**src/rtl/debug_trace_buffer.sv**
```systemverilog
// debug_trace_buffer
// Captures the CPU debug word whenever it changes (while capture_en is high)
// into a first-word-fall-through FIFO. Once the FIFO is full, further captures
// are dropped and the sticky overflow flag is set.
// Optional feature: define DEBUG_TRACE_TIMESTAMP_EN to store a 32-bit cycle
// stamp with each entry. The stamp of the head entry appears on out_ts.
module debug_trace_buffer #(
  parameter int DATA_W = 64,
  parameter int DEPTH  = 16
) (
  input  logic                    clk,
  input  logic                    rst,
  input  logic [DATA_W-1:0]       debug_in,
  input  logic                    capture_en,
  output logic                    out_valid,
  input  logic                    out_ready,
  output logic [DATA_W-1:0]       out_data,
  output logic [$clog2(DEPTH):0]  level,
  output logic                    overflow
`ifdef DEBUG_TRACE_TIMESTAMP_EN
  ,
  output logic [31:0]             out_ts
`endif
);

  localparam int AW = $clog2(DEPTH);
  localparam int LW = AW + 1;
  localparam logic [LW-1:0] FULL_LEVEL = LW'(DEPTH);

  logic [DATA_W-1:0] mem_r [DEPTH];
  logic [DATA_W-1:0] prev_r;
  logic              has_prev_r;
  logic [AW-1:0]     wr_ptr_r;
  logic [AW-1:0]     rd_ptr_r;
  logic [LW-1:0]     level_r;
  logic              valid_r;
  logic              overflow_r;

  logic              push_s;
  logic              pop_s;
  logic              wr_en_s;
  logic              drop_s;
  logic [LW-1:0]     level_nxt_s;

`ifdef DEBUG_TRACE_TIMESTAMP_EN
  logic [31:0]       ts_cnt_r;
  logic [31:0]       ts_mem_r [DEPTH];
`endif

  // Push/pop decode. A cycle with rst high neither pushes nor pops.
  // A pop is only possible when the FIFO is not empty.
  always_comb begin
    push_s      = 1'b0;
    pop_s       = 1'b0;
    wr_en_s     = 1'b0;
    drop_s      = 1'b0;
    level_nxt_s = level_r;
    if (rst) begin
      push_s = 1'b0;
      pop_s  = 1'b0;
    end else begin
      push_s = capture_en && (!has_prev_r || (debug_in != prev_r));
      pop_s  = valid_r && out_ready;
    end
    // When the FIFO is full, a simultaneous pop frees the slot for the push.
    if (push_s && ((level_r != FULL_LEVEL) || pop_s)) begin
      wr_en_s = 1'b1;
    end else begin
      wr_en_s = 1'b0;
    end
    drop_s = push_s && !wr_en_s;
    case ({wr_en_s, pop_s})
      2'b10:   level_nxt_s = level_r + LW'(1);
      2'b01:   level_nxt_s = level_r - LW'(1);
      default: level_nxt_s = level_r;
    endcase
  end

  // Control state: change-detect history, pointers, fill level and flags.
  always_ff @(posedge clk) begin
    if (rst) begin
      prev_r     <= {DATA_W{1'b0}};
      has_prev_r <= 1'b0;
      wr_ptr_r   <= {AW{1'b0}};
      rd_ptr_r   <= {AW{1'b0}};
      level_r    <= {LW{1'b0}};
      valid_r    <= 1'b0;
      overflow_r <= 1'b0;
    end else begin
      if (capture_en) begin
        prev_r     <= debug_in;
        has_prev_r <= 1'b1;
      end
      // Pointers wrap naturally because DEPTH is a power of two.
      if (wr_en_s) begin
        wr_ptr_r <= wr_ptr_r + AW'(1);
      end
      if (pop_s) begin
        rd_ptr_r <= rd_ptr_r + AW'(1);
      end
      level_r <= level_nxt_s;
      valid_r <= (level_nxt_s != {LW{1'b0}});
      if (drop_s) begin
        overflow_r <= 1'b1;
      end
    end
  end

  // Entry storage. It is left uncleared on reset; the pointers define what is valid.
  always_ff @(posedge clk) begin
    if (wr_en_s) begin
      mem_r[wr_ptr_r] <= debug_in;
    end
  end

  assign out_valid = valid_r;
  assign out_data  = mem_r[rd_ptr_r];
  assign level     = level_r;
  assign overflow  = overflow_r;

`ifdef DEBUG_TRACE_TIMESTAMP_EN
  // Free-running cycle counter. It wraps from 0xFFFFFFFF to 0.
  always_ff @(posedge clk) begin
    if (rst) begin
      ts_cnt_r <= 32'd0;
    end else begin
      ts_cnt_r <= ts_cnt_r + 32'd1;
    end
  end

  // Stamp storage, written alongside the data entry.
  always_ff @(posedge clk) begin
    if (wr_en_s) begin
      ts_mem_r[wr_ptr_r] <= ts_cnt_r;
    end
  end

  assign out_ts = ts_mem_r[rd_ptr_r];
`endif

endmodule

```
**config.mk**
```make
export PLATFORM = ihp-sg13g2
export DESIGN_NAME = debug_trace_buffer
export DESIGN_NICKNAME = d
export VERILOG_FILES = /design/src/rtl/debug_trace_buffer.sv
export SDC_FILE = /design/constraint.sdc
export NUM_CORES = 1
export LEC_CHECK = 0
export BUFFER_PORTS_ARGS = -buffer_cell sg13g2_buf_2
export CAP_MARGIN = 20
export CORE_ASPECT_RATIO = 2
export CORE_MARGIN = 18
export CORE_UTILIZATION = 50
export DETAILED_ROUTE_END_ITERATION = 7
export GPL_TIMING_DRIVEN = 0
export PLACE_DENSITY_LB_ADDON = 0.15
export SYNTH_ARGS = -nofsm -noshare
export SYNTH_HDL_FRONTEND = slang
export SYNTH_SLANG_ARGS = --single-unit
```
**constraint.sdc**
```tcl
create_clock -name clk -period 2.2 [get_ports clk]
set_input_delay 0.22 -clock clk [delete_from_list [all_inputs] [get_ports clk]]
set_output_delay 0.22 -clock clk [all_outputs]
set_load 0.01 [all_outputs]
```
==> run_results.csv, run 1 <==
group,metric,value,unit
status,status,"finished with violations",
status,failed_checks,"max-fanout violations, negative setup slack",
power_and_ir_drop,switchingPower,9.51,mW
worst_setup_path,worst_reg2reg_path_endpoint,"mem_r[6][44]",
detailed_routing,viasPerCell,6.46,
worst_setup_path,ff2ff_path_depth,14,
timing,period_share,1.07,
power_and_ir_drop,power.leakage,5090,nW
grt,track_usage,0.131,
power_and_ir_drop,report.power.total,55.6,mW
worst_setup_path,worst-r2r-setup-slack,-0.16,ns
grt,grt_start_max_net_pins,17,
logic_synthesis,yosys-mux-area-fraction,0.321,
floorplanning,placeable_area,188000,sq um
timing,post-route-min-period,2.36,ns
layout,fill_cells,7654,
floorplanning,design.portCount,139,
timing,post-route-worst-setup-slack,-0.162,ns
clock_network,tritoncts_clock_tree,"built",
power_and_ir_drop,seq_power_share,0.548,
worst_setup_path,cp-startpoint,"prev_r[39]",
placement,dpl-instance-area,105000,sq um
logic_synthesis,ys_seq_area_frac,0.575,
grt,number_of_global_route_vias_before_repair,33700,
timing,fin_worst_hold_slack,0.119,ns
timing,hold_violations,0,
power_and_ir_drop,comb_power_share,0.098,
timing,timing.final.setup_violations,803,
worst_setup_path,critPathCaptureType,"flip-flop",
logic_synthesis,mappedNetlistArea,94300,sq um
worst_setup_path,path_max_fanout,8,
worst_setup_path,worst_r2r_startpoint,"prev_r[39]",
layout,layout_common_cells,"1108 x sg13g2_tiehi, 1104 x sg13g2_dfrbpq_1, 997 x sg13g2_mux2_1, 407 x sg13g2_buf_16, 320 x sg13g2_mux4_1",
power_and_ir_drop,ir_worst_vdd,17.9,mV
clock_network,cts.reportedPaths.clkPinSlew,0.03,ns
detailed_routing,drtIter0Drc,2653,
worst_setup_path,critical_path_arrival,2.65,ns
logic_synthesis,distinct_cells_synth,34,
placement,io_buffer_count,72,
layout,number_of_antenna_cells_inserted,0,
worst_setup_path,crit_path_cell_trace,"xnor2_1 > nand4_1 > nor4_2 > and4_1 > a221oi_1 > buf_4 > buf_1 > nand3_1 > buf_4 > buf_8 > buf_16 > buf_16 > buf_16 > mux2_1",
detailed_routing,postRouteAntennaNets,0,
logic_synthesis,synth_simple_gate_area_frac,0.0250,
clock_network,cts_buffer_depth,4,
logic_synthesis,synth_top_area_cell,"sg13g2_dfrbpq_1",
floorplanning,chipWidth,343,microns
job,cap_violations,0,
logic_synthesis,yosys_warnings,1,
layout,synthToLayoutAreaGrowth,33.4,%
layout,final_common_cell,"sg13g2_tiehi",
power_and_ir_drop,clkPwrFrac,0.354,
logic_synthesis,synth-compound-area-share,0.0119,
clock_network,clk_sink_count,1108,
logic_synthesis,synth_cells,3276,
floorplanning,total_number_of_placement_rows,162,
timing,slew_headroom,0.858,
logic_synthesis,synth.avg_cell_area,28.8,sq um
timing,fin_tns_setup,-58.63,ns
logic_synthesis,ys_seq_elements,1108,
worst_setup_path,critical_path.max_stage_delay,0.31,ns
detailed_routing,drt-wirelength-per-cell,45.0,microns
timing,final.setup_skew,0.0239,ns
grt,grt_pass1_wl,316000,microns
placement,dp_hpwl,176000,microns
grt,global_route.overflow_total,0,
worst_setup_path,startpoint_type,"flip-flop",
detailed_routing,detail_route.first_pass.iterations,5,
floorplanning,well_tap_count,0,
placement,dp_worst_setup_slack,-1.65,ns
timing,grt_setup_unrepaired,"yes",
power_and_ir_drop,p_sw_frac,0.171,
logic_synthesis,top_ff_cell_synth,"sg13g2_dfrbpq_1",
clock_network,clock_tree.root_cell,"sg13g2_buf_16",
clock_network,clock_latency,0.43,ns
logic_synthesis,synth_comb_area_leader,"multiplexers",
layout,final_cells,5201,
detailed_routing,total_number_of_vias,33600,
worst_setup_path,cpMaxStageDelayCell,"sg13g2_nand4_1",
logic_synthesis,post_synth_xor_area_fraction,0.00738,
timing,pins_over_their_fanout_limit,1,
layout,nets,5259,
detailed_routing,routed_wirelength,234000,microns
clock_network,cts_buffers,188,
placement,gp_congestion,0.473,
timing,pins_over_their_slew_limit,0,
layout,design_area,126000,sq um
timing,worst_slew_pin_slew,0.356,ns
clock_network,cts_max_level,5,
floorplanning,die_footprint,223000,sq um
worst_setup_path,worst_path_most_repeated_cell,"sg13g2_buf_16",
placement,instance_count_after_placement_with_tap_cells_included,4785,
floorplanning,start_util,0.502,
worst_setup_path,cp-endpoint,"mem_r[6][44]",
hold_path,holdCritPathClass,"primary input to flip-flop",
logic_synthesis,ys_top_cells_by_area,"sg13g2_dfrbpq_1 58%, sg13g2_mux2_1 19%, sg13g2_mux4_1 13%",
grt,initial_antenna_violation_count,0,
layout,final_core_utilization,0.670,
floorplanning,chipHeight,650,microns
worst_setup_path,timing_worst_setup_path_type,"flip-flop to flip-flop",
worst_setup_path,worst-endpoint-required,2.49,ns
power_and_ir_drop,power-per-cell-area,442,nW/um^2
power_and_ir_drop,internal-power,46.1,mW
timing,max_clock_freq,423,MHz
detailed_routing,drc,0,
logic_synthesis,yosys.area.top_type_share,0.575,
layout,drive_gt1_frac,0.162,
-- repair_timing --
action,CTS,global route
resized for setup,699,302
pin swaps,8,8
endpoints found under the hold margin,97,0
hold buffers,64,0
gates cloned,0,0
setup buffers,63,116
setup endpoints to repair,1054,924
-- final cells by class --
class,count,area (sq um),share of cell area
Sequential cell,1108,54300,0.431
Timing Repair Buffer,637,12700,0.101
Tie cell,1108,8040,0.0639
Inverter,28,158,0.00125
Clock buffer,199,9030,0.0717
Multi-Input combinational cell,1768,34500,0.274
Clock inverter,1,10.9,0.0000865
Buffer,352,7180,0.0570
-- power by group through the flow --
| stage | Sequential (mW) | Clock (mW) | Combinational [mW] |
|---|---|---|---|
| 2_1_floorplan | 30.4 | 0 | 3.50 |
| 3_3_place_gp | 30.6 | 0 | 4.85 |
| 3_5_place_dp | 30.6 | 0 | 5.08 |
| 4_1_cts | 30.4 | 19.7 | 5.35 |
| 5_1_grt | 30.6 | 20.4 | 5.86 |
| 6_report | 30.4 | 19.7 | 5.47 |
-- kinds of logic (layout without fill, tap and decap cells) --
family / count (synthesis) / count (layout)
and+or+nand+nor: 284 / 284
muxes: 1317 / 1317
other: 1 / 1108
buffers and inverters: 399 / 1217
xor gates and xnor gates: 48 / 48
DFF: 1108 / 1108
AOI/OAI and AO/OA: 119 / 119
-- sequential cells by signal, indices dropped and copies added, names as in the netlist, named ones only --
register	cells
mem_r	1024
prev_r	64
level	5
rd_ptr_r	4
wr_ptr_r	4
has_prev_r	1
out_valid	1
overflow	1
-- worst min-delay path by stage --
stage	from	endpoint	slack, ns	cells after the start
floorplan	mem_r[14][0]	mem_r[14][0]	0.26	2
finish	rst	wr_ptr_r[2]	0.12	3
detailed placement	mem_r[15][37]	mem_r[15][37]	0.28	2
global route	rst	wr_ptr_r[2]	0.02	3
global placement	mem_r[10][0]	mem_r[10][0]	0.27	2
CTS	rst	wr_ptr_r[2]	0.02	3
-- synth_stat cells, types with 16 or more instances --
cell             count
sg13g2_mux2_1      997
sg13g2_buf_1       172
sg13g2_xnor2_1      40
sg13g2_a21oi_1      66
sg13g2_nand2_1     170
sg13g2_o21ai_1      38
sg13g2_nand3_1      16
sg13g2_buf_8       120
sg13g2_mux4_1      320
sg13g2_buf_4        59
sg13g2_nand4_1      19
sg13g2_nor2_1       24
sg13g2_inv_1        25
sg13g2_nor2b_1      18
sg13g2_dfrbpq_1   1108
-- routing by layer --
metal | vias to the layer above | GRT usage | wire, microns
Metal5 | - | 0 | 19
Metal4 | 8 | 0.0153 | 14800
Metal3 | 1151 | 0.173 | 84500
Metal2 | 16400 | 0.354 | 135000
Metal1 | 16000 | - | -
-- critical path, delay by kind of cell, from the launching register on --
kind                   cells  cell delay (ns)
AND/OR/NAND/NOR            4             0.89
multiplexers               1             0.16
buffers and inverters      7             0.67
XOR/XNOR                   1             0.15
flip-flops                 1             0.19
AO/OA/AOI/OAI              1             0.13
Note: power is estimated with default switching activity, not from simulation.
==> run 2: changes to the inputs <==
--- a/config.mk
+++ b/config.mk
@@ -7,11 +7,12 @@
 export LEC_CHECK = 0
 export BUFFER_PORTS_ARGS = -buffer_cell sg13g2_buf_2
 export CAP_MARGIN = 20
-export CORE_ASPECT_RATIO = 2
+export CORE_ASPECT_RATIO = 1.25
 export CORE_MARGIN = 18
 export CORE_UTILIZATION = 50
 export DETAILED_ROUTE_END_ITERATION = 7
 export GPL_TIMING_DRIVEN = 0
+export HOLD_SLACK_MARGIN = 0.06
 export PLACE_DENSITY_LB_ADDON = 0.15
 export SYNTH_ARGS = -nofsm -noshare
 export SYNTH_HDL_FRONTEND = slang
==> run 2 against run 1 <==
  * Hold slack better by 0.054 ns
  * The run still ends with max-fanout violations, negative setup slack unresolved
  * Final area is 1.6% lower
  * Largest cell class unchanged
  * Critical endpoint is now mem_r[14][2]
  * Worst setup slack gained 0.0089 ns
==> run_results.csv, run 2 (synthesis gave the netlist of run 1 again) <==
group,metric,value,unit
detailed_routing,postRouteAntennaNets,0,
floorplanning,design.portCount,139,
timing,hold_violations,0,
status,status,"finished with violations",
grt,track_usage,0.125,
worst_setup_path,worst-endpoint-required,2.49,ns
layout,layout_common_cells,"1108 x sg13g2_tiehi, 1105 x sg13g2_dfrbpq_1, 997 x sg13g2_mux2_1, 367 x sg13g2_buf_16, 332 x sg13g2_buf_1",
placement,dpl-instance-area,105000,sq um
detailed_routing,total_number_of_vias,32400,
worst_setup_path,ff2ff_path_depth,15,
floorplanning,total_number_of_placement_rows,128,
layout,fill_cells,7719,
hold_path,hold_path_end,"prev_r[42]",
detailed_routing,viasPerCell,6.25,
power_and_ir_drop,report.power.total,55.4,mW
timing,pins_over_their_slew_limit,0,
layout,final_common_cell,"sg13g2_tiehi",
clock_network,cts_buffers,188,
hold_path,hold-path-cell-count,4,
timing,period_share,1.07,
placement,gp_congestion,0.478,
floorplanning,chipWidth,425,microns
worst_setup_path,worst-r2r-setup-slack,-0.11,ns
timing,pins_over_their_fanout_limit,2,
power_and_ir_drop,ir_worst_vdd,11.6,mV
grt,grt_pass1_wl,303000,microns
worst_setup_path,path_max_fanout,7,
timing,timing.final.setup_violations,604,
job,cap_violations,0,
worst_setup_path,worst_reg2reg_path_endpoint,"mem_r[14][2]",
timing,post-route-min-period,2.35,ns
status,failed_checks,"max-fanout violations, negative setup slack",
worst_setup_path,startpoint_type,"primary input",
clock_network,clock_tree.root_cell,"sg13g2_buf_16",
floorplanning,well_tap_count,0,
hold_path,holdCritPathClass,"primary input to flip-flop",
grt,initial_antenna_violation_count,0,
layout,synthToLayoutAreaGrowth,31.3,%
detailed_routing,drtIter0Drc,1924,
timing,grt_setup_unrepaired,"yes",
floorplanning,die_footprint,221000,sq um
worst_setup_path,critPathCaptureType,"flip-flop",
detailed_routing,drt-wirelength-per-cell,43.2,microns
detailed_routing,detail_route.first_pass.iterations,5,
timing,final.setup_skew,0.0144,ns
layout,design_area,124000,sq um
clock_network,cts.reportedPaths.clkPinSlew,0.03,ns
floorplanning,chipHeight,522,microns
clock_network,clk_sink_count,1108,
detailed_routing,routed_wirelength,224000,microns
timing,worst_slew_pin_slew,0.383,ns
worst_setup_path,timing_worst_setup_path_type,"primary input to flip-flop",
clock_network,cts_max_level,5,
grt,number_of_global_route_vias_before_repair,33400,
layout,drive_gt1_frac,0.152,
layout,largest-register,"mem_r",
power_and_ir_drop,power-per-cell-area,447,nW/um^2
timing,post-route-worst-setup-slack,-0.153,ns
placement,io_buffer_count,72,
layout,nets,5236,
detailed_routing,drc,0,
power_and_ir_drop,power.leakage,5170,nW
clock_network,clock_latency,0.42,ns
floorplanning,placeable_area,188000,sq um
timing,slew_headroom,0.847,
grt,grt_start_max_net_pins,17,
clock_network,cts_buffer_depth,4,
grt,global_route.overflow_total,0,
layout,largest_reg_flops,1024,
worst_setup_path,worst_r2r_startpoint,"prev_r[11]",
clock_network,tritoncts_clock_tree,"built",
floorplanning,start_util,0.503,
worst_setup_path,critical_path_arrival,2.64,ns
timing,max_clock_freq,425,MHz
placement,dp_hpwl,166000,microns
hold_path,timing.hold.worst.start,"capture_en",
-- run 2: cell types whose count changed in the layout (fill, tap and decap cells not counted), sizes merged --
| cell | before | now |
|---|---|---|
| antennanp | 0 | 1 |
| buf | 1124 | 1100 |
| dlygate4sd3 | 64 | 65 |
-- run 2: worst max-delay path by stage --
stage	from	to	slack (ns)
6_report	debug_in[32]	mem_r[14][2]	-0.15
5_1_grt	prev_r[11]	mem_r[14][2]	-0.19
4_1_cts	flip-flop	out_data[57]	-0.02
3_5_place_dp	debug_in[10]	mem_r[13][29]	-1.64
3_3_place_gp	debug_in[11]	mem_r[13][25]	-0.12
2_1_floorplan	debug_in[18]	mem_r[13][14]	0.43
-- run 2: stage by stage --
stage | utilization | TNS, ns | hold slack [ns] | worst slack, ns | instances
after global routing | 0.660 | -50.33 | 0.121 | -0.194 | 5178
after floorplan | - | 0 | 0.262 | 0.434 | 4383
final | 0.660 | -29.82 | 0.173 | -0.153 | 5179
after global placement | 0.549 | -10.72 | 0.272 | -0.115 | 4455
after CTS | 0.631 | -0.0255 | 0.0889 | -0.0225 | 5071
after detailed placement | 0.562 | -1070.50 | 0.276 | -1.64 | 4785
-- run 2: where the power goes --
group	total (mW)	internal [mW]	switching (mW)
sequential	30.4	29.8	0.635
combinational	5.39	3.08	2.31
clock	19.6	13.2	6.47
total	55.4	46.0	9.41
-- run 2: timing repair --
| item | CTS | global route |
|---|---|---|
| gates resized for setup | 505 | 322 |
| endpoints found under the hold margin | 103 | 0 |
| pin swaps | 6 | 5 |
| setup buffers | 23 | 115 |
| endpoints found under the setup margin | 1034 | 887 |
| hold buffers | 65 | 0 |
-- run 2: metal layers --
metal,track usage,share of wire,wire length [microns],vias to the layer above
Metal1,-,-,-,15900
Metal2,0.306,0.54,122000,15700
Metal3,0.197,0.43,95500,663
Metal4,0.00424,0.029,6540,6
Metal5,0.000585,0.00082,184,-
-- run 2: cell type report --
| type | count | area (sq um) | area share |
|---|---|---|---|
| clock inverter | 1 | 10.9 | 0.0000879 |
| multi-input combinational | 1768 | 34500 | 0.278 |
| timing repair buffer | 600 | 10800 | 0.0868 |
| tie | 1108 | 8040 | 0.0649 |
| inverter | 28 | 158 | 0.00127 |
| sequential | 1108 | 54300 | 0.438 |
| clock buffer | 199 | 9030 | 0.0729 |
| buffer | 366 | 7140 | 0.0576 |
| antenna | 1 | 5.44 | 0.0000439 |
-- run 2: critical path, cell delays in order --
cell and delay [ns]:
sg13g2_dlygate4sd3_1 0.42, sg13g2_buf_8 0.12, sg13g2_inv_2 0.04, sg13g2_a221oi_1 0.21, sg13g2_nand4_1 0.18, sg13g2_nor4_2 0.17, sg13g2_buf_2 0.14, sg13g2_a221oi_1 0.15
sg13g2_buf_4 0.15, sg13g2_buf_16 0.08, sg13g2_buf_16 0.07, sg13g2_nand3_1 0.06, sg13g2_buf_8 0.10, sg13g2_buf_16 0.07, sg13g2_buf_16 0.08, sg13g2_buf_1 0.12
sg13g2_buf_16 0.10, sg13g2_mux2_1 0.15
